This run uses the ASAP7 PDK with modified .lib files. The gates' delay, capacitance and power values were changed, so the results differ from those of the original ASAP7. The other PDK files (.lef, .gds, wire RC) are unchanged.

## config.mk

```make
export PLATFORM = asap7
export DESIGN_NAME = spi_slave
export DESIGN_NICKNAME = d
export VERILOG_FILES = /design/src/rtl/spi_slave.sv
export SDC_FILE = /design/constraint.sdc
export NUM_CORES = 1
export LEC_CHECK = 0
export CAP_MARGIN = 20
export CORE_ASPECT_RATIO = 1.2
export CORE_MARGIN = 1.5
export CORE_UTILIZATION = 60
export CORNER = TC
export CTS_CLUSTER_SIZE = 30
export DETAILED_ROUTE_END_ITERATION = 8
export DONT_BUFFER_PORTS = 1
export PLACE_DENSITY = 0.74
export SLEW_MARGIN = 0
export SYNTH_ARGS = -nofsm -noshare
export SYNTH_HDL_FRONTEND = slang
export SYNTH_SLANG_ARGS = --single-unit
export TC_NLDM_LIB_FILES = /design/modified/asap7sc7p5t_AO_RVT_TT_nldm_211120.lib /design/modified/asap7sc7p5t_INVBUF_RVT_TT_nldm_220122.lib /design/modified/asap7sc7p5t_OA_RVT_TT_nldm_211120.lib /design/modified/asap7sc7p5t_SIMPLE_RVT_TT_nldm_211120.lib /design/modified/asap7sc7p5t_SEQ_RVT_TT_nldm_220123.lib
```

## constraint.sdc

```tcl
# times in ps, capacitances in fF
create_clock -name clk -period 360 [get_ports clk]
set_input_delay 18 -clock clk [delete_from_list [all_inputs] [get_ports clk]]
set_output_delay 18 -clock clk [all_outputs]
set_load 0.5 [all_outputs]
```

## src/rtl/spi_slave.sv

```systemverilog
// SPI slave front end for a single-port RAM.
// Deserializes 10-bit frames {cmd[1:0], payload[7:0]} from MOSI into rx_data,
// tracks whether a read address has been delivered, and serializes the
// RAM's read data onto MISO.
// Optional feature macro: SPI_SLAVE_TX_TIMEOUT_EN abandons a read when
// tx_valid does not arrive within TX_WAIT_MAX cycles.
module spi_slave #(
    parameter int unsigned TX_WAIT_MAX = 15
) (
    input  logic       clk,
    input  logic       rst_n,
    input  logic       SS_n,
    input  logic       MOSI,
    output logic       MISO,
    output logic [9:0] rx_data,
    output logic       rx_valid,
    input  logic [7:0] tx_data,
    input  logic       tx_valid
);

    localparam int unsigned CNT_W   = 4;
    localparam int unsigned FRAME_W = 10;
    localparam int unsigned BYTE_W  = 8;

    // Bit counter encodings: 0..8 while shifting, LAST_SHIFT when the word
    // is complete, DONE after the strobe, TIMED_OUT after an abandoned read.
    localparam logic [CNT_W-1:0] LAST_SHIFT = CNT_W'(9);
    localparam logic [CNT_W-1:0] DONE       = CNT_W'(10);
    localparam logic [CNT_W-1:0] TIMED_OUT  = CNT_W'(11);
    localparam logic [CNT_W-1:0] SEND_LAST  = CNT_W'(8);

    typedef enum logic [2:0] {
        IDLE      = 3'd0,
        CHK_CMD   = 3'd1,
        WRITE     = 3'd2,
        READ_ADD  = 3'd3,
        READ_DATA = 3'd4,
        SEND      = 3'd5
    } state_t;

    state_t               state, state_nxt;
    logic [CNT_W-1:0]     bit_cnt, bit_cnt_nxt;
    logic [FRAME_W-1:0]   shift_reg, shift_reg_nxt;
    logic [FRAME_W-1:0]   rx_data_nxt;
    logic                 rx_valid_nxt;
    logic                 miso_nxt;
    logic                 addr_rcvd, addr_rcvd_nxt;
    logic [BYTE_W-1:0]    tx_buf, tx_buf_nxt;
    logic                 tx_wait_c;

`ifdef SPI_SLAVE_TX_TIMEOUT_EN
    localparam int unsigned WAIT_W = $clog2(TX_WAIT_MAX + 1);
    logic [WAIT_W-1:0]    wait_cnt, wait_cnt_nxt;
`else
    logic                 unused_tx_wait_max;
    assign unused_tx_wait_max = ^32'(TX_WAIT_MAX);
`endif

    // READ_DATA has delivered its address word and is waiting for the RAM
    assign tx_wait_c = (state == READ_DATA) && (bit_cnt == DONE);

    // State register
    always_ff @(posedge clk) begin
        if (!rst_n) begin
            state <= IDLE;
        end else begin
            state <= state_nxt;
        end
    end

    // Next-state logic; deselect wins from every state
    always_comb begin
        state_nxt = state;
        case (state)
            IDLE:      if (!SS_n) state_nxt = CHK_CMD;
            CHK_CMD:   state_nxt = MOSI ? (addr_rcvd ? READ_DATA : READ_ADD) : WRITE;
            READ_DATA: if (tx_wait_c && tx_valid) state_nxt = SEND;
            default:   state_nxt = state;
        endcase
        if (SS_n) begin
            state_nxt = IDLE;
        end
    end

    // Datapath next values: shifting, strobe, read-address tracking, MISO serializer
    always_comb begin
        bit_cnt_nxt   = bit_cnt;
        shift_reg_nxt = shift_reg;
        rx_data_nxt   = rx_data;
        rx_valid_nxt  = 1'b0;
        miso_nxt      = 1'b0;
        addr_rcvd_nxt = addr_rcvd;
        tx_buf_nxt    = tx_buf;
`ifdef SPI_SLAVE_TX_TIMEOUT_EN
        wait_cnt_nxt  = '0;
`endif
        if (SS_n) begin
            bit_cnt_nxt = '0;
        end else begin
            case (state)
                IDLE: begin
                    bit_cnt_nxt = '0;
                end
                CHK_CMD: begin
                    shift_reg_nxt = {shift_reg[FRAME_W-2:0], MOSI};
                    bit_cnt_nxt   = '0;
                end
                WRITE, READ_ADD, READ_DATA: begin
                    if (bit_cnt < LAST_SHIFT) begin
                        shift_reg_nxt = {shift_reg[FRAME_W-2:0], MOSI};
                        bit_cnt_nxt   = bit_cnt + CNT_W'(1);
                    end else if (bit_cnt == LAST_SHIFT) begin
                        rx_data_nxt  = shift_reg;
                        rx_valid_nxt = 1'b1;
                        bit_cnt_nxt  = DONE;
                        if (state == READ_ADD) begin
                            addr_rcvd_nxt = 1'b1;
                        end
                    end else if (tx_wait_c) begin
                        if (tx_valid) begin
                            miso_nxt    = tx_data[BYTE_W-1];
                            tx_buf_nxt  = {tx_data[BYTE_W-2:0], 1'b0};
                            bit_cnt_nxt = CNT_W'(1);
                        end
`ifdef SPI_SLAVE_TX_TIMEOUT_EN
                        else if (wait_cnt == WAIT_W'(TX_WAIT_MAX - 1)) begin
                            addr_rcvd_nxt = 1'b0;
                            bit_cnt_nxt   = TIMED_OUT;
                        end else begin
                            wait_cnt_nxt = wait_cnt + WAIT_W'(1);
                        end
`endif
                    end
                end
                SEND: begin
                    if (bit_cnt < SEND_LAST) begin
                        miso_nxt    = tx_buf[BYTE_W-1];
                        tx_buf_nxt  = {tx_buf[BYTE_W-2:0], 1'b0};
                        bit_cnt_nxt = bit_cnt + CNT_W'(1);
                    end else if (bit_cnt == SEND_LAST) begin
                        addr_rcvd_nxt = 1'b0;
                        bit_cnt_nxt   = DONE;
                    end
                end
                default: begin
                    bit_cnt_nxt = '0;
                end
            endcase
        end
    end

    // Datapath register
    always_ff @(posedge clk) begin
        if (!rst_n) begin
            bit_cnt   <= '0;
            shift_reg <= '0;
            rx_data   <= '0;
            rx_valid  <= 1'b0;
            MISO      <= 1'b0;
            addr_rcvd <= 1'b0;
            tx_buf    <= '0;
        end else begin
            bit_cnt   <= bit_cnt_nxt;
            shift_reg <= shift_reg_nxt;
            rx_data   <= rx_data_nxt;
            rx_valid  <= rx_valid_nxt;
            MISO      <= miso_nxt;
            addr_rcvd <= addr_rcvd_nxt;
            tx_buf    <= tx_buf_nxt;
        end
    end

`ifdef SPI_SLAVE_TX_TIMEOUT_EN
    // Cycles spent waiting for tx_valid
    always_ff @(posedge clk) begin
        if (!rst_n) begin
            wait_cnt <= '0;
        end else begin
            wait_cnt <= wait_cnt_nxt;
        end
    end
`endif

endmodule
```

## asap7_excerpts/config.mk

```make
# From asap7/config.mk (excerpt)
# The design's config.mk overrides what is set with ?=.
export DONT_USE_CELLS          = *x1p*_ASAP7* *xp*_ASAP7*
export DONT_USE_CELLS          += SDF* ICG*
export IO_PLACER_H             ?= M4
export IO_PLACER_V             ?= M5
export PLACE_DENSITY ?= 0.60
export MIN_ROUTING_LAYER       ?= M2
export MIN_CLK_ROUTING_LAYER   ?= M4
export MAX_ROUTING_LAYER       ?= M7
```

## asap7_excerpts/tech.lef

```lef
# From asap7/lef/asap7_tech_1x_201209.lef (excerpt)
LAYER M2
  TYPE ROUTING ;
  DIRECTION HORIZONTAL ;
  WIDTH 0.018 ;
  PITCH 0.045 0.036 ;
END M2
LAYER M3
  TYPE ROUTING ;
  DIRECTION VERTICAL ;
  PITCH 0.036 ;
  WIDTH 0.018 ;
END M3
LAYER M4
  TYPE ROUTING ;
  DIRECTION HORIZONTAL ;
  PITCH 0.048 ;
  WIDTH 0.024 ;
END M4
LAYER M5
  TYPE ROUTING ;
  DIRECTION VERTICAL ;
  PITCH 0.048 ;
  WIDTH 0.024 ;
END M5
LAYER M6
  TYPE ROUTING ;
  DIRECTION HORIZONTAL ;
  PITCH 0.064 ;
  WIDTH 0.032 ;
END M6
LAYER M7
  TYPE ROUTING ;
  DIRECTION VERTICAL ;
  PITCH 0.064 ;
  WIDTH 0.032 ;
  TYPE ROUTING ;
  DIRECTION VERTICAL ;
END M7
# From asap7/lef/asap7sc7p5t_28_R_1x_220121a.lef (excerpt)
SITE asap7sc7p5t
  CLASS CORE ;
  SIZE 0.054 BY 0.270 ;
END asap7sc7p5t
```

## asap7_excerpts/setRC.tcl

```tcl
# From asap7/setRC.tcl (excerpt)
# kohm/um and fF/um, for estimates until the routed wires are extracted.
set_layer_rc -layer M2 -resistance 4.62311E-02 -capacitance 1.84542E-01
set_layer_rc -layer M3 -resistance 3.63251E-02 -capacitance 1.53955E-01
set_layer_rc -layer M4 -resistance 2.03083E-02 -capacitance 1.89434E-01
set_layer_rc -layer M5 -resistance 1.93005E-02 -capacitance 1.71593E-01
set_layer_rc -layer M6 -resistance 1.18619E-02 -capacitance 1.76146E-01
set_layer_rc -layer M7 -resistance 1.25311E-02 -capacitance 1.47030E-01
set_wire_rc -signal -resistance 3.23151E-02 -capacitance 1.73323E-01
set_wire_rc -clock -resistance 5.13971E-02 -capacitance 1.44549E-01
```

## asap7_excerpts/modified/cells.lib

```liberty
/* modified .lib (not the original values) */
/* Excerpt of the modified library that the flow read. It holds, for a selection of cell families,
   the type with the most instances after synthesis of run 1. It also covers part of the worst setup
   path after layout of run 1. Delay tables are given for some arcs of that path, cut to the rows
   and columns near its slews and loads. Where several tables fit an arc's edges, the slowest sets
   its delay; tables that set no delay on this path are left out. The other tables are samples, cut
   to their first index points. All files have the units and conditions of the first. Other cells,
   attributes and tables are omitted. */
/* /design/modified/asap7sc7p5t_AO_RVT_TT_nldm_211120.lib (modified) */
library (asap7sc7p5t_AO_RVT_TT_nldm_211120) {
  delay_model : table_lookup;
  capacitive_load_unit (1,ff);
  leakage_power_unit : "1pW";
  time_unit : "1ps";
  voltage_unit : "1V";
  nom_voltage : 0.7;
  lu_table_template (delay_template_7x7_x1) {
    variable_1 : input_net_transition;
    variable_2 : total_output_net_capacitance;
  }
  cell (AO21x1_ASAP7_75t_R) {
    area : 0.08748;
    leakage_power () {
      value : 84.9331;
    }
    pin (Y) {
      direction : output;
      function : "(A1 * A2) + (B)";
      timing () {
        related_pin : "A1";
        timing_sense : positive_unate;
        timing_type : combinational;
        cell_rise (delay_template_7x7_x1) {
          index_1 ("5, 10, 20");
          index_2 ("0.72, 1.44, 2.88");
          values ( \
            "10.7702, 12.8842, 16.7254", \
            "11.4859, 13.5988, 17.4365", \
            "12.8004, 14.9156, 18.7611" \
          );
        }
      }
    }
    pin (A1) {
      direction : input;
      capacitance : 0.4337;
    }
    pin (A2) {
      direction : input;
      capacitance : 0.444616;
    }
    pin (B) {
      direction : input;
      capacitance : 0.445175;
    }
  }
}
/* /design/modified/asap7sc7p5t_INVBUF_RVT_TT_nldm_220122.lib (modified) */
library (asap7sc7p5t_INVBUF_RVT_TT_nldm_211120) {
  lu_table_template (delay_template_7x7_x1) {
    variable_1 : input_net_transition;
    variable_2 : total_output_net_capacitance;
  }
  power_lut_template (power_template_7x7_x1) {
    variable_1 : input_transition_time;
    variable_2 : total_output_net_capacitance;
  }
  cell (BUFx6f_ASAP7_75t_R) {
    area : 0.1458;
    leakage_power () {
      value : 245.563;
    }
    pin (Y) {
      direction : output;
      function : "A";
      timing () {
        related_pin : "A";
        timing_sense : positive_unate;
        timing_type : combinational;
        cell_rise (delay_template_7x7_x1) {
          index_1 ("5, 10");
          index_2 ("2.88, 5.76, 11.52");
          values ( \
            "13.8076, 16.0838, 20.0811", \
            "15.4347, 17.7062, 21.7093" \
          );
        }
      }
      internal_power () {
        related_pin : "A";
        rise_power (power_template_7x7_x1) {
          index_1 ("5, 10, 20");
          index_2 ("2.88, 5.76");
          values ( \
            "0.41059, 0.429189", \
            "0.402137, 0.4194", \
            "0.390297, 0.404686" \
          );
        }
      }
    }
    pin (A) {
      direction : input;
      capacitance : 1.08258;
    }
  }
  cell (INVx1_ASAP7_75t_R) {
    area : 0.04374;
    leakage_power () {
      value : 28.6489;
    }
    pin (Y) {
      direction : output;
      function : "!A";
      timing () {
        related_pin : "A";
        timing_sense : negative_unate;
        timing_type : combinational;
        cell_fall (delay_template_7x7_x1) {
          index_1 ("40, 80");
          index_2 ("2.88, 5.76, 11.52");
          values ( \
            "20.6499, 29.4412, 45.0702", \
            "27.8851, 39.5997, 57.1504" \
          );
        }
      }
    }
    pin (A) {
      direction : input;
      capacitance : 0.471145;
    }
  }
}
/* /design/modified/asap7sc7p5t_OA_RVT_TT_nldm_211120.lib (modified) */
library (asap7sc7p5t_OA_RVT_TT_nldm_211120) {
  lu_table_template (delay_template_7x7_x1) {
    variable_1 : input_net_transition;
    variable_2 : total_output_net_capacitance;
  }
  power_lut_template (power_template_7x7_x1) {
    variable_1 : input_transition_time;
    variable_2 : total_output_net_capacitance;
  }
  cell (OA211x2_ASAP7_75t_R) {
    area : 0.11664;
    leakage_power () {
      value : 137.848;
    }
    pin (Y) {
      direction : output;
      function : "(A1 * B * C) + (A2 * B * C)";
      timing () {
        related_pin : "B";
        timing_sense : positive_unate;
        timing_type : combinational;
        when : "(A1 * A2 * C)";
        cell_fall (delay_template_7x7_x1) {
          index_1 ("10, 20, 40");
          index_2 ("1.44, 2.88");
          values ( \
            "18.7861, 20.8478", \
            "20.4693, 22.5211", \
            "24.3412, 26.3659" \
          );
        }
      }
      internal_power () {
        related_pin : "C";
        when : "(!A1 * A2 * B)";
        rise_power (power_template_7x7_x1) {
          index_1 ("5, 10, 20");
          index_2 ("1.44, 2.88");
          values ( \
            "0.111295, 0.114951", \
            "0.110129, 0.113867", \
            "0.109299, 0.112751" \
          );
        }
      }
    }
    pin (A1) {
      direction : input;
      capacitance : 0.414878;
    }
    pin (A2) {
      direction : input;
      capacitance : 0.439372;
    }
    pin (B) {
      direction : input;
      capacitance : 0.33474;
    }
    pin (C) {
      direction : input;
      capacitance : 0.343786;
    }
  }
}
/* /design/modified/asap7sc7p5t_SIMPLE_RVT_TT_nldm_211120.lib (modified) */
library (asap7sc7p5t_SIMPLE_RVT_TT_nldm_211120) {
  lu_table_template (delay_template_7x7_x1) {
    variable_1 : input_net_transition;
    variable_2 : total_output_net_capacitance;
  }
  cell (AND2x2_ASAP7_75t_R) {
    area : 0.08748;
    leakage_power () {
      value : 76.3909;
    }
    pin (Y) {
      direction : output;
      function : "(A * B)";
    }
    pin (A) {
      direction : input;
      capacitance : 0.43016;
    }
    pin (B) {
      direction : input;
      capacitance : 0.468427;
    }
  }
  cell (AND3x1_ASAP7_75t_R) {
    area : 0.08748;
    pin (Y) {
      direction : output;
      function : "(A * B * C)";
      timing () {
        related_pin : "B";
        timing_sense : positive_unate;
        timing_type : combinational;
        cell_rise (delay_template_7x7_x1) {
          index_1 ("10, 20, 40");
          index_2 ("11.52, 23.04");
          values ( \
            "51.7372, 85.818", \
            "53.4082, 87.4838", \
            "56.558, 90.6472" \
          );
        }
      }
    }
    pin (A) {
      direction : input;
      capacitance : 0.524882;
    }
    pin (B) {
      direction : input;
      capacitance : 0.492183;
    }
    pin (C) {
      direction : input;
      capacitance : 0.491538;
    }
  }
  cell (NAND2x1_ASAP7_75t_R) {
    area : 0.08748;
    leakage_power () {
      value : 89.4108;
    }
    pin (Y) {
      direction : output;
      function : "(!A) + (!B)";
      timing () {
        related_pin : "B";
        timing_sense : negative_unate;
        timing_type : combinational;
        cell_rise (delay_template_7x7_x1) {
          index_1 ("10, 20");
          index_2 ("1.44, 2.88, 5.76");
          values ( \
            "8.4279, 12.1871, 19.579", \
            "10.7391, 14.497, 21.8563" \
          );
        }
      }
    }
    pin (A) {
      direction : input;
      capacitance : 0.841656;
    }
    pin (B) {
      direction : input;
      capacitance : 0.841781;
    }
  }
  cell (NOR2x1_ASAP7_75t_R) {
    area : 0.08748;
    leakage_power () {
      value : 65.6502;
    }
    pin (Y) {
      direction : output;
      function : "(!A * !B)";
      timing () {
        related_pin : "A";
        timing_sense : negative_unate;
        timing_type : combinational;
        cell_rise (delay_template_7x7_x1) {
          index_1 ("5, 10, 20");
          index_2 ("0.72, 1.44, 2.88");
          values ( \
            "8.64141, 11.2537, 16.3999", \
            "10.0414, 12.6743, 17.8473", \
            "12.2642, 15.1939, 20.3946" \
          );
        }
      }
    }
    pin (A) {
      direction : input;
      capacitance : 1.02139;
    }
    pin (B) {
      direction : input;
      capacitance : 1.03752;
    }
  }
  cell (OR3x1_ASAP7_75t_R) {
    area : 0.08748;
    leakage_power () {
      value : 63.2234;
    }
    pin (Y) {
      direction : output;
      function : "(A) + (B) + (C)";
      timing () {
        related_pin : "A";
        timing_sense : positive_unate;
        timing_type : combinational;
        cell_fall (delay_template_7x7_x1) {
          index_1 ("20, 40, 80");
          index_2 ("0.72, 1.44, 2.88, 5.76");
          values ( \
            "23.7247, 26.5943, 31.3254, 39.5726", \
            "28.1025, 31.037, 35.8191, 44.0442", \
            "34.637, 37.6413, 42.5586, 51.0911" \
          );
        }
      }
    }
    pin (A) {
      direction : input;
      capacitance : 0.538273;
    }
    pin (B) {
      direction : input;
      capacitance : 0.503286;
    }
    pin (C) {
      direction : input;
      capacitance : 0.503547;
    }
  }
  cell (XNOR2x2_ASAP7_75t_R) {
    area : 0.16038;
    leakage_power () {
      value : 125.365;
    }
    pin (Y) {
      direction : output;
      function : "(A * B) + (!A * !B)";
      timing () {
        related_pin : "A";
        timing_sense : positive_unate;
        timing_type : combinational;
        when : "B";
        cell_rise (delay_template_7x7_x1) {
          index_1 ("5, 10");
          index_2 ("1.44, 2.88");
          values ( \
            "12.2893, 14.3633", \
            "12.9372, 15.0109" \
          );
        }
      }
    }
    pin (A) {
      direction : input;
      capacitance : 0.739218;
    }
    pin (B) {
      direction : input;
      capacitance : 0.714664;
    }
  }
}
/* /design/modified/asap7sc7p5t_SEQ_RVT_TT_nldm_220123.lib (modified) */
library (asap7sc7p5t_SEQ_RVT_TT_nldm_220123) {
  lu_table_template (delay_template_7x7) {
    variable_1 : input_net_transition;
    variable_2 : total_output_net_capacitance;
  }
  power_lut_template (passive_power_template_7x1) {
    variable_1 : input_transition_time;
  }
  cell (DFFHQNx1_ASAP7_75t_R) {
    area : 0.2916;
    leakage_power () {
      value : 140.14;
    }
    pin (QN) {
      direction : output;
      function : "IQN";
      timing () {
        related_pin : "CLK";
        timing_sense : non_unate;
        timing_type : rising_edge;
        cell_rise (delay_template_7x7) {
          index_1 ("20, 40");
          index_2 ("5.76, 11.52");
          values ( \
            "39.7767, 51.8303", \
            "42.5329, 54.5935" \
          );
        }
      }
    }
    pin (CLK) {
      direction : input;
      capacitance : 0.375041;
      internal_power () {
        when : "(!D * !QN)";
        fall_power (passive_power_template_7x1) {
          index_1 ("5, 10");
          values ( \
            "0.436116, 0.433508" \
          );
        }
      }
    }
    pin (D) {
      direction : input;
      capacitance : 0.441469;
    }
    ff (IQN,IQNN) {
      clocked_on : "CLK";
      next_state : "!D";
    }
  }
}
```

# results with the modified .lib
; Use of the excerpt's cells after synthesis of run 1
[synth_cell_usage]
columns = cell, n, area_um2
row1 = DFFHQNx1, 37, 10.789
row2 = INVx1, 37, 1.618
row3 = OA211x2, 29, 3.383
row4 = NAND2x1, 28, 2.449
row5 = BUFx6f, 20, 2.916
row6 = OR3x1, 17, 1.487
row7 = AND2x2, 9, 0.787
row8 = AO21x1, 7, 0.612
row9 = AND3x1, 6, 0.525
row10 = NOR2x1, 2, 0.175
row11 = XNOR2x2, 1, 0.160
row12 = other types (22), 58, 6.299
row13 = total, 251, 31.201

; Worst setup path after layout of run 1, arc by arc
; Extracted parasitics: loads include the wires, and delays are computed at the effective capacitance, not at the whole load.
[layout_launch]
kind = reg-to-reg
launch_clock_arrival_ps = 46.2
[layout_arcs]
columns = cell, arc, edges, wire_delay_in_ps, input_transition_ps, load_fF, cell_delay_ps, out_arrival_ps
row1 = DFFHQNx1, CLK to QN, rise to rise, 0.0, 28.1, 8.24, 45.7, 91.9
row2 = INVx1, A to Y, rise to fall, 0.5, 43.4, 3.35, 22.6, 115.1
row3 = OR3x1, A to Y, fall to fall, 0.2, 27.2, 2.07, 30.2, 145.6
row4 = NAND2x1, B to Y, fall to rise, 0.1, 17.4, 3.06, 14.3, 159.9
row5 = AND3x1, B to Y, rise to rise, 0.1, 22.7, 14.54, 61.0, 221.1
row6 = NAND2x1, B to Y, rise to fall, 3.7, 105.2, 0.58, 10.1, 234.9
row7 = OA211x2, B to Y, fall to fall, 0.1, 14.1, 0.71, 18.4, 253.4
[layout_path_end]
t_arrival_ps = 253.5
required_time_ps = 406.3
path_slack_ps = 152.8

# results with the modified .lib
==> metrics, run 1 <==
worst min-delay path endpoint state[0]; DP Area 28.05 sq um; Core ar. 49.40 sq um; vias in the first global route 1793; top_reg_cell synth DFFHQNx1; die area 104.4 sq um; Final Hold Viols 0; WL/cell 1.637 microns; Synth top area share 34.58%; critical path arrival 254 ps; Die Ht 10.90 microns; die width 9.582 microns; Remaining DRCs 0; Peak VDD IR 0.001503 V; status completed; fmax 4827 MHz; Reg2Reg Depth 6; register bit total from synthesis 37; CTS tree done; Crit path largest cell delay 61 ps; via count 1937; share of layout cells above drive strength 1 35.17%; largest net degree at the start of global routing 31; worst r2r dst rx_data[6]; placed wire-length estimate 350 microns; DRT Pass-1 Iters 4; setup TNS 0 ps; latest clock arrival within the worst-skew pair 48 ps; gr ovfl total 0; unrepaired setup endpoints after global routing no; R2R setup slack 153 ps; gr usage total 5.495%; Design Area, Final 30.28 sq um; Final Critical Period 207.2 ps; Slew @ Worst Pin 105.2 ps; max_slew headroom 67.11%; CP delay by family, top simple AND/OR/NAND/NOR gates; io pins 25; pins over their slew limit 0; Buf/Inv on CP 1; CP Max Fanout 20; post-synthesis sequential area ratio 34.58%; input/output buffers 0; Via density 6.634; H-Tree Level Count 2; # clock sinks 37; Ys Warns 1; Starting DRT DRC Count 50; Area Growth Syn to Fin -2.943%; Final ANT Viol Nets 0; Critical-path top delay cell AND3x1; num rows 28; Synth Instances 251; antenna diode count 0; Hold WS 2.948 ps; # nets final 248; clock root cell BUFx2; Post-Place Setup Slack 155.4 ps; worst setup path class reg -> reg; HP Class in -> reg; distinct cell type count after synthesis 33; Worst Hold Path Cells 4; Final WS setup 152.8 ps; syn nets 264; ys async rst share 0%; hold path startpoint tx_valid; top post-synthesis cells by area DFFHQNx1 35%, OA211x2 11%, BUFx6f 9.3%; Power per Cell Area 5840 nW/um^2; Starting Density 63.16%; fillers 268; Register Area 10.79 sq um; cell taking the most area after synthesis DFFHQNx1; critical path launch point type flop; cts repair resizes 0; FF-to-FF Start state[1]; GPL Wtd Cong 0.5117; cell types with the highest counts after synthesis 37 x DFFHQNx1, 37 x INVx1, 29 x OA211x2, 28 x NAND2x1, 20 x BUFx6f; CP Cell Sequence INVx1 > OR3x1 > NAND2x1 > AND3x1 > NAND2x1 > OA211x2; standby leakage power 0.01887 uW; synthesized area per cell 0.1243 sq um; Mapped Area 31.20 sq um; Post-CTS Hold Fix Bufs 19; most frequent CP cell NAND2x1; CP endpoint kind flop; WP data required 406 ps; area of the multi-input gates 13.85 sq um; total power 176.8 uW; Post-Route Skew 4.874 ps; Tcrit/Tclk final 57.55%; total CTS buffers 5; DRT Wirelength 478 microns; setup violators final 0; max-cap violations 0; first-pass GRT wire length 754 microns; Post-CTS Setup Repair Bufs 0; clk slew on worst S/H paths 29 ps; Clock Tree Buf Depth 2
cell usage in the layout, fill, tap and decap left out, types with 2 or more instances in the layout:
master	count
AND2x2	9
AND3x1	6
AND4x1	2
AO21x1	7
AO221x1	2
AO32x1	2
BUFx2	25
DFFHQNx1	37
INVx1	37
NAND2x1	28
NOR2x1	2
OA211x2	29
OA21x2	6
OAI21x1	8
OR3x1	17
per-layer routing:
metal  track usage, %  share of wire, %  wire, microns
M2              10.81                36            171
M3              11.79                53            251
M4              2.319               8.6             41
M5              1.606               2.7             13
M6                  0                 0              0
M7                  0                 0              0
worst max-delay path by stage:
stage,depth (start not counted),endpoint,start,slack [ps]
after global routing,6,rx_data[0],state[1],144
after global placement,6,rx_data[5],state[1],163
final,6,rx_data[6],state[1],153
after detailed placement,6,rx_data[6],state[1],155
after floorplan,9,tx_buf[6],state[2],187
after CTS,6,rx_data[6],state[1],153
layout make-up:
type / instances / area share, %
Clock inverter: 2 / 0.6740
Timing Repair Buffer: 20 / 4.815
Tap cell: 56 / 5.392
Multi-Input combinational cell: 132 / 45.74
Clock buffer: 6 / 1.878
Inverter: 39 / 5.874
Sequential cell: 37 / 35.63
worst reg2reg max path, stage delays in order (launching register included):
cell and delay [ps]:
DFFHQNx1 46, INVx1 23, OR3x1 30, NAND2x1 14
AND3x1 61, NAND2x1 14, OA211x2 18
through the flow:
| stage | std cells | utilization (%) |
|---|---|---|
| CTS | 291 | 61.16 |
| global placement | 264 | 56.79 |
| global route | 292 | 61.30 |
| detailed placement | 264 | 56.79 |
| floorplan | 251 | - |
| finish | 292 | 61.30 |
power by group:
group | leakage [uW] | switching (uW) | internal (uW)
Clock | 0.000532 | 37.7 | 23.9
Combinational | 0.0134 | 9.33 | 8.22
Sequential | 0.00497 | 2.53 | 95.1
Total | 0.0189 | 49.5 | 127
cell families (layout without fill, tap and decap cells):
group | after synthesis | after routing | share of synthesized area [%]
DFF | 37 | 37 | 34.58
xor gates and xnor gates | 1 | 1 | 0.5140
AOI/OAI and AO/OA | 61 | 61 | 23.04
and+or+nand+nor | 70 | 70 | 20.84
buffers and inverters | 82 | 67 | 21.03
Note: power is estimated with default switching activity, not from simulation.
==> run 2: changes to the inputs <==
Settings changed: CORE_UTILIZATION 60 to 57.
Clock period 360 ps to 168 ps, I/O delays scaled along.
# results with the modified .lib
==> run 2 against run 1 <==
Effect of this change:
- register-to-register slack worse by 150 ps
- final area increased by 3.6%
- fmax up 29%
- critical path depth down 1
- worst setup slack got worse by 150 ps
- power rose by 120%
- worst hold slack improved by 2.2 ps
- highest routed layer unchanged
- count of clock-buffer cells in the layout up 1
- sequential power increased by 110%
- clock skew down 0.82 ps
- via count fell by 1.1%
==> metrics, run 2 (synthesis gave the netlist of run 1 again) <==
CTS tree done; max_slew headroom 77.70%; most frequent cells in the layout 36 x DFFHQNx1, 35 x INVx1, 29 x OA211x2; Post-Route Skew 4.057 ps; gr ovfl total 0; GPL Wtd Cong 0.4980; Power per Cell Area 12590 nW/um^2; Worst Hold Path Cells 5; Via density 6.323; die width 9.753 microns; unrepaired setup endpoints after global routing no; Reg2Reg Depth 5; # clock sinks 37; # nets final 257; setup violators final 0; M3 WL 235 microns; CP endpoint kind flop; Final Hold Viols 0; H-Tree Level Count 2; M4 wire len 43 microns; WL/cell 1.525 microns; pins over their slew limit 0; Final Critical Period 160.4 ps; clock root cell BUFx2; first-pass GRT wire length 799 microns; gr usage total 5.464%; WP data required 207 ps; input/output buffers 0; Die Ht 11.10 microns; Clock Tree Buf Depth 2; DRT Wirelength 462 microns; Core ar. 52.43 sq um; placed wire-length estimate 336.6 microns; share of layout cells above drive strength 1 39.18%; max-cap violations 0; Design Area, Final 31.36 sq um; num rows 29; standby leakage power 0.02021 uW; critical path launch point type flop; WP depth 5; Starting DRT DRC Count 59; Starting Density 59.51%; CP Cell Sequence AO31x2 > AND3x1 > OR3x1 > AND3x1 > OA211x2; worst setup path class reg -> reg; Final ANT Viol Nets 0; vias in the first global route 1817; total power 395.0 uW; antenna diode count 0; routed length on M2 170 microns; CP Max Fanout 10; clk slew on worst S/H paths 30 ps; Tcrit/Tclk final 95.47%; status completed; io pins 25; setup TNS 0 ps; critical path arrival 200 ps; Crit path largest cell delay 40 ps; Peak VDD IR 0.003192 V; largest net degree at the start of global routing 31; Critical-path top delay cell DFFHQNx1; HP Class in -> reg; latest clock arrival within the worst-skew pair 47 ps; via count 1916; Slew @ Worst Pin 71.35 ps; total CTS buffers 5; Buf/Inv on CP 0; Area Growth Syn to Fin 0.5147%; fillers 282; fmax 6235 MHz; most frequent CP cell AND3x1; die area 108.3 sq um; DRT Pass-1 Iters 2; CP delay by family, top simple AND/OR/NAND/NOR gates; DP Area 28.59 sq um; Remaining DRCs 0; commonest non-fill, non-tap cell in the layout DFFHQNx1
-- run 2: changes by cell type in the layout (fill, tap and decap cells not counted), sizes merged --
cell,previous run,this run
INV,41,40
BUF,26,36
-- run 2: layer usage --
| metal | vias to the layer above | share of wire [%] | GRT usage (%) |
|---|---|---|---|
| M7 | - | 0 | 0 |
| M2 | 1010 | 37 | 11.16 |
| M1 | 804 | - | - |
| M5 | 0 | 2.8 | 1.392 |
| M6 | 0 | 0 | 0 |
| M4 | 17 | 9.3 | 2.355 |
| M3 | 85 | 51 | 11.47 |
-- run 2: worst min-delay path, stage by stage --
cell	delay [ps]
BUFx2	14
NAND2x1	6
BUFx2	15
OAI21x1	3
OA211x2	15
-- run 2: worst paths after layout --
check	start	to	slack, ps
hold / removal	tx_data[2]	tx_buf[3]	5
setup reg to reg	bit_cnt[3]	shift_reg[2]	8
hold reg to reg	bit_cnt[3]	bit_cnt[3]	34
setup / recovery	bit_cnt[3]	shift_reg[2]	8
-- run 2: per-stage QoR --
stage | cells | hold WS, ps | setup slack (ps) | utilization, %
finish | 303 | 5.122 | 7.604 | 59.82
global route | 303 | 2.461 | 0.9463 | 59.82
CTS | 299 | 0.6095 | 4.497 | 59.09
detailed placement | 270 | 12.17 | 7.588 | 54.53
global placement | 270 | 11.66 | 10.05 | 54.53
floorplan | 251 | 23.06 | 1.412 | -
-- run 2: final cells by class --
class / count / area (sq um) / share of cell area (%)
clock buffers: 7 / 0.7727 / 2.464
repair buffers: 29 / 2.333 / 7.438
flip-flops and latches: 37 / 10.80 / 34.45
well taps: 58 / 1.691 / 5.393
inverters: 39 / 1.808 / 5.765
clock inverters: 1 / 0.08748 / 0.2789
multi-input cells: 132 / 13.87 / 44.21
-- run 2: what timing repair did --
item                                   in CTS  in global routing
hold buffers                               21                  1
setup endpoints to repair                   0                 12
endpoints found under the hold margin      37                  1
setup buffers                               0                  3
gates resized for setup                     0                  3
-- run 2: report_power, final --
part | total (uW) | internal [uW] | switching (uW) | leakage (uW)
sequential | 208 | 204 | 4.20 | 0.00500
combinational | 41.2 | 19.1 | 22.1 | 0.0146
clock | 146 | 68.0 | 77.7 | 0.000630
==> run 3: changes to the inputs <==
Settings changed: CORE_UTILIZATION 57 to 58, CTS_BUF_LIST from default to BUFx2_ASAP7_75t_R, PLACE_DENSITY 0.74 to 0.75.
Clock period 168 ps to 140 ps, I/O delays scaled along.
# results with the modified .lib
==> run 3 against run 2 <==
Effect of this change:
- the run now ends with hold timing, setup timing unresolved
- worst setup slack worse by 23 ps
- die area is 1.2% lower
- sequential cell count stayed put
- clock power is 7% lower
- global-route usage is 0.45 points higher
- wire length is 14% higher
- critical path depth is 2 higher
- combinational power is 13% higher
- cell count is 3.6% higher
- core utilization is 4.2 points higher
- first-iteration DRC count is 12% lower
- critical endpoint is now rx_data[8]
==> metrics, run 3 (synthesis gave the netlist of run 1 again) <==
status finished, violations left; failing checks hold timing, setup timing; io pins 25; total CTS buffers 5; via count 2064; M3 WL 261 microns; CP endpoint kind flop; Die Ht 11.03 microns; CTS tree done; # clock sinks 37; M4 wire len 46 microns; share of layout cells above drive strength 1 44.14%; Post-Route Skew 5.089 ps; Critical-path top delay cell DFFHQNx1; FF-to-FF Start state[1]; Tcrit/Tclk final 111.0%; WP data required 187 ps; WL/cell 1.678 microns; gr ovfl total 0; HP Class in -> reg; num rows 29; gr usage total 5.913%; most frequent CP cell NAND2x1; clock root cell BUFx2; Via density 6.573; vias in the first global route 1891; worst min-delay path endpoint addr_rcvd; Area Growth Syn to Fin 6.636%; input/output buffers 0; most frequent cells in the layout 36 x DFFHQNx1, 33 x INVx1, 29 x OA211x2; die width 9.695 microns; setup TNS -347.4 ps; Power per Cell Area 13000 nW/um^2; standby leakage power 0.02351 uW; antenna diode count 0; hold path startpoint rst_n; Starting DRT DRC Count 52; unrepaired setup endpoints after global routing yes; fmax 6437 MHz; clk slew on worst S/H paths 30 ps; CP Cell Sequence INVx3 > OR3x1 > NAND2x1 > AND3x4 > BUFx6f > NAND2x1 > OA211x2; Peak VDD IR 0.004375 V; die area 107.0 sq um; CP Max Fanout 5; DRT Wirelength 527 microns; Clock Tree Buf Depth 2; Slew @ Worst Pin 34.60 ps; setup violators final 32; Post-Place Setup Slack -14.52 ps; Design Area, Final 33.27 sq um; placed wire-length estimate 340.1 microns; commonest non-fill, non-tap cell in the layout DFFHQNx1; critical path arrival 202 ps; DP Area 29.96 sq um; critical path launch point type flop; latest clock arrival within the worst-skew pair 48 ps; Final WS setup -15.36 ps; pins over their slew limit 0; worst setup path class reg -> reg; Starting Density 59.99%; Final Hold Viols 28; Final Critical Period 155.4 ps; R2R setup slack -15 ps; Crit path largest cell delay 34 ps; Final ANT Viol Nets 0; first-pass GRT wire length 842 microns; worst r2r dst rx_data[8]; # nets final 268; Reg2Reg Depth 7; DRT Pass-1 Iters 4; max_slew headroom 89.19%; GPL Wtd Cong 0.5234; Remaining DRCs 0; Core ar. 52.01 sq um; Hold WS -35.41 ps; largest net degree at the start of global routing 31; fillers 281; Worst Hold Path Cells 1; max-cap violations 0; routed length on M2 199 microns; H-Tree Level Count 2
[run 3: cell types whose count changed in the layout (fill, tap and decap cells not counted), moves of 2 or more]
cell,previous run,this run
NAND2x2,1,4
BUFx10,2,0
INVx1,35,33
AND3x4,0,2
AND3x1,6,3
BUFx2,27,16
BUFx6f,2,7
INVx3,0,3
NAND2x1,28,26
BUFx3,5,19
[run 3: stage by stage]
step           cells  util (%)  hold WS, ps  total power, uW
6_report         314     63.98       -35.41            432.7
5_1_grt          314     63.98       -39.45            447.7
4_1_cts          310     62.55       -39.42            431.7
3_5_place_dp     284     57.61        12.68            297.0
3_3_place_gp     284     57.61        12.72            296.8
2_1_floorplan    251         -        21.66            304.4
[run 3: how the worst max path moves through the flow]
stage	startpoint	end	slack [ps]	depth (start not counted)
2_1_floorplan	state[2]	tx_buf[6]	-27	9
3_3_place_gp	state[0]	tx_buf[1]	-13	6
3_5_place_dp	state[1]	rx_data[8]	-15	7
4_1_cts	state[0]	rx_data[7]	-13	7
5_1_grt	state[1]	rx_data[7]	-18	7
6_report	state[1]	rx_data[8]	-15	7
[run 3: worst max-delay path: cells and delay by family, from the launching register on]
family	cells	cell delay [ps]
AOI/OAI and AO/OA	1	17
buffers and inverters	2	29
DFF	1	34
and+or+nand+nor	4	73
[run 3: layer usage]
metal / up-vias / global-route usage [%] / share of wire [%]
M7: - / 0 / 0
M6: 0 / 0 / 0
M5: 0 / 1.933 / 3.6
M4: 20 / 2.208 / 8.7
M3: 110 / 12.31 / 50
M2: 1105 / 12.19 / 38
M1: 829 / - / -
[run 3: power breakdown]
part	internal (uW)	switching [uW]
Sequential	245	5.25
Clock	39.3	97.0
Combinational	23.6	23.0
[run 3: repair_timing]
action                                 CTS  global route
endpoints found under the hold margin   37            28
resized for setup                       13             9
pin swaps                               15             9
hold buffers                            10             1
setup buffers                            4             2
setup endpoints to repair               33            33
gates cloned                             4             1
[run 3: area by class of cell]
| type | count | area (sq um) | share of cell area, % |
|---|---|---|---|
| timing repair buffer | 38 | 3.747 | 11.26 |
| tap | 58 | 1.691 | 5.083 |
| clock buffer | 5 | 0.3645 | 1.096 |
| clock inverter | 3 | 0.2624 | 0.7888 |
| multi-input combinational | 134 | 14.55 | 43.73 |
| sequential | 37 | 10.80 | 32.47 |
| inverter | 39 | 1.852 | 5.565 |
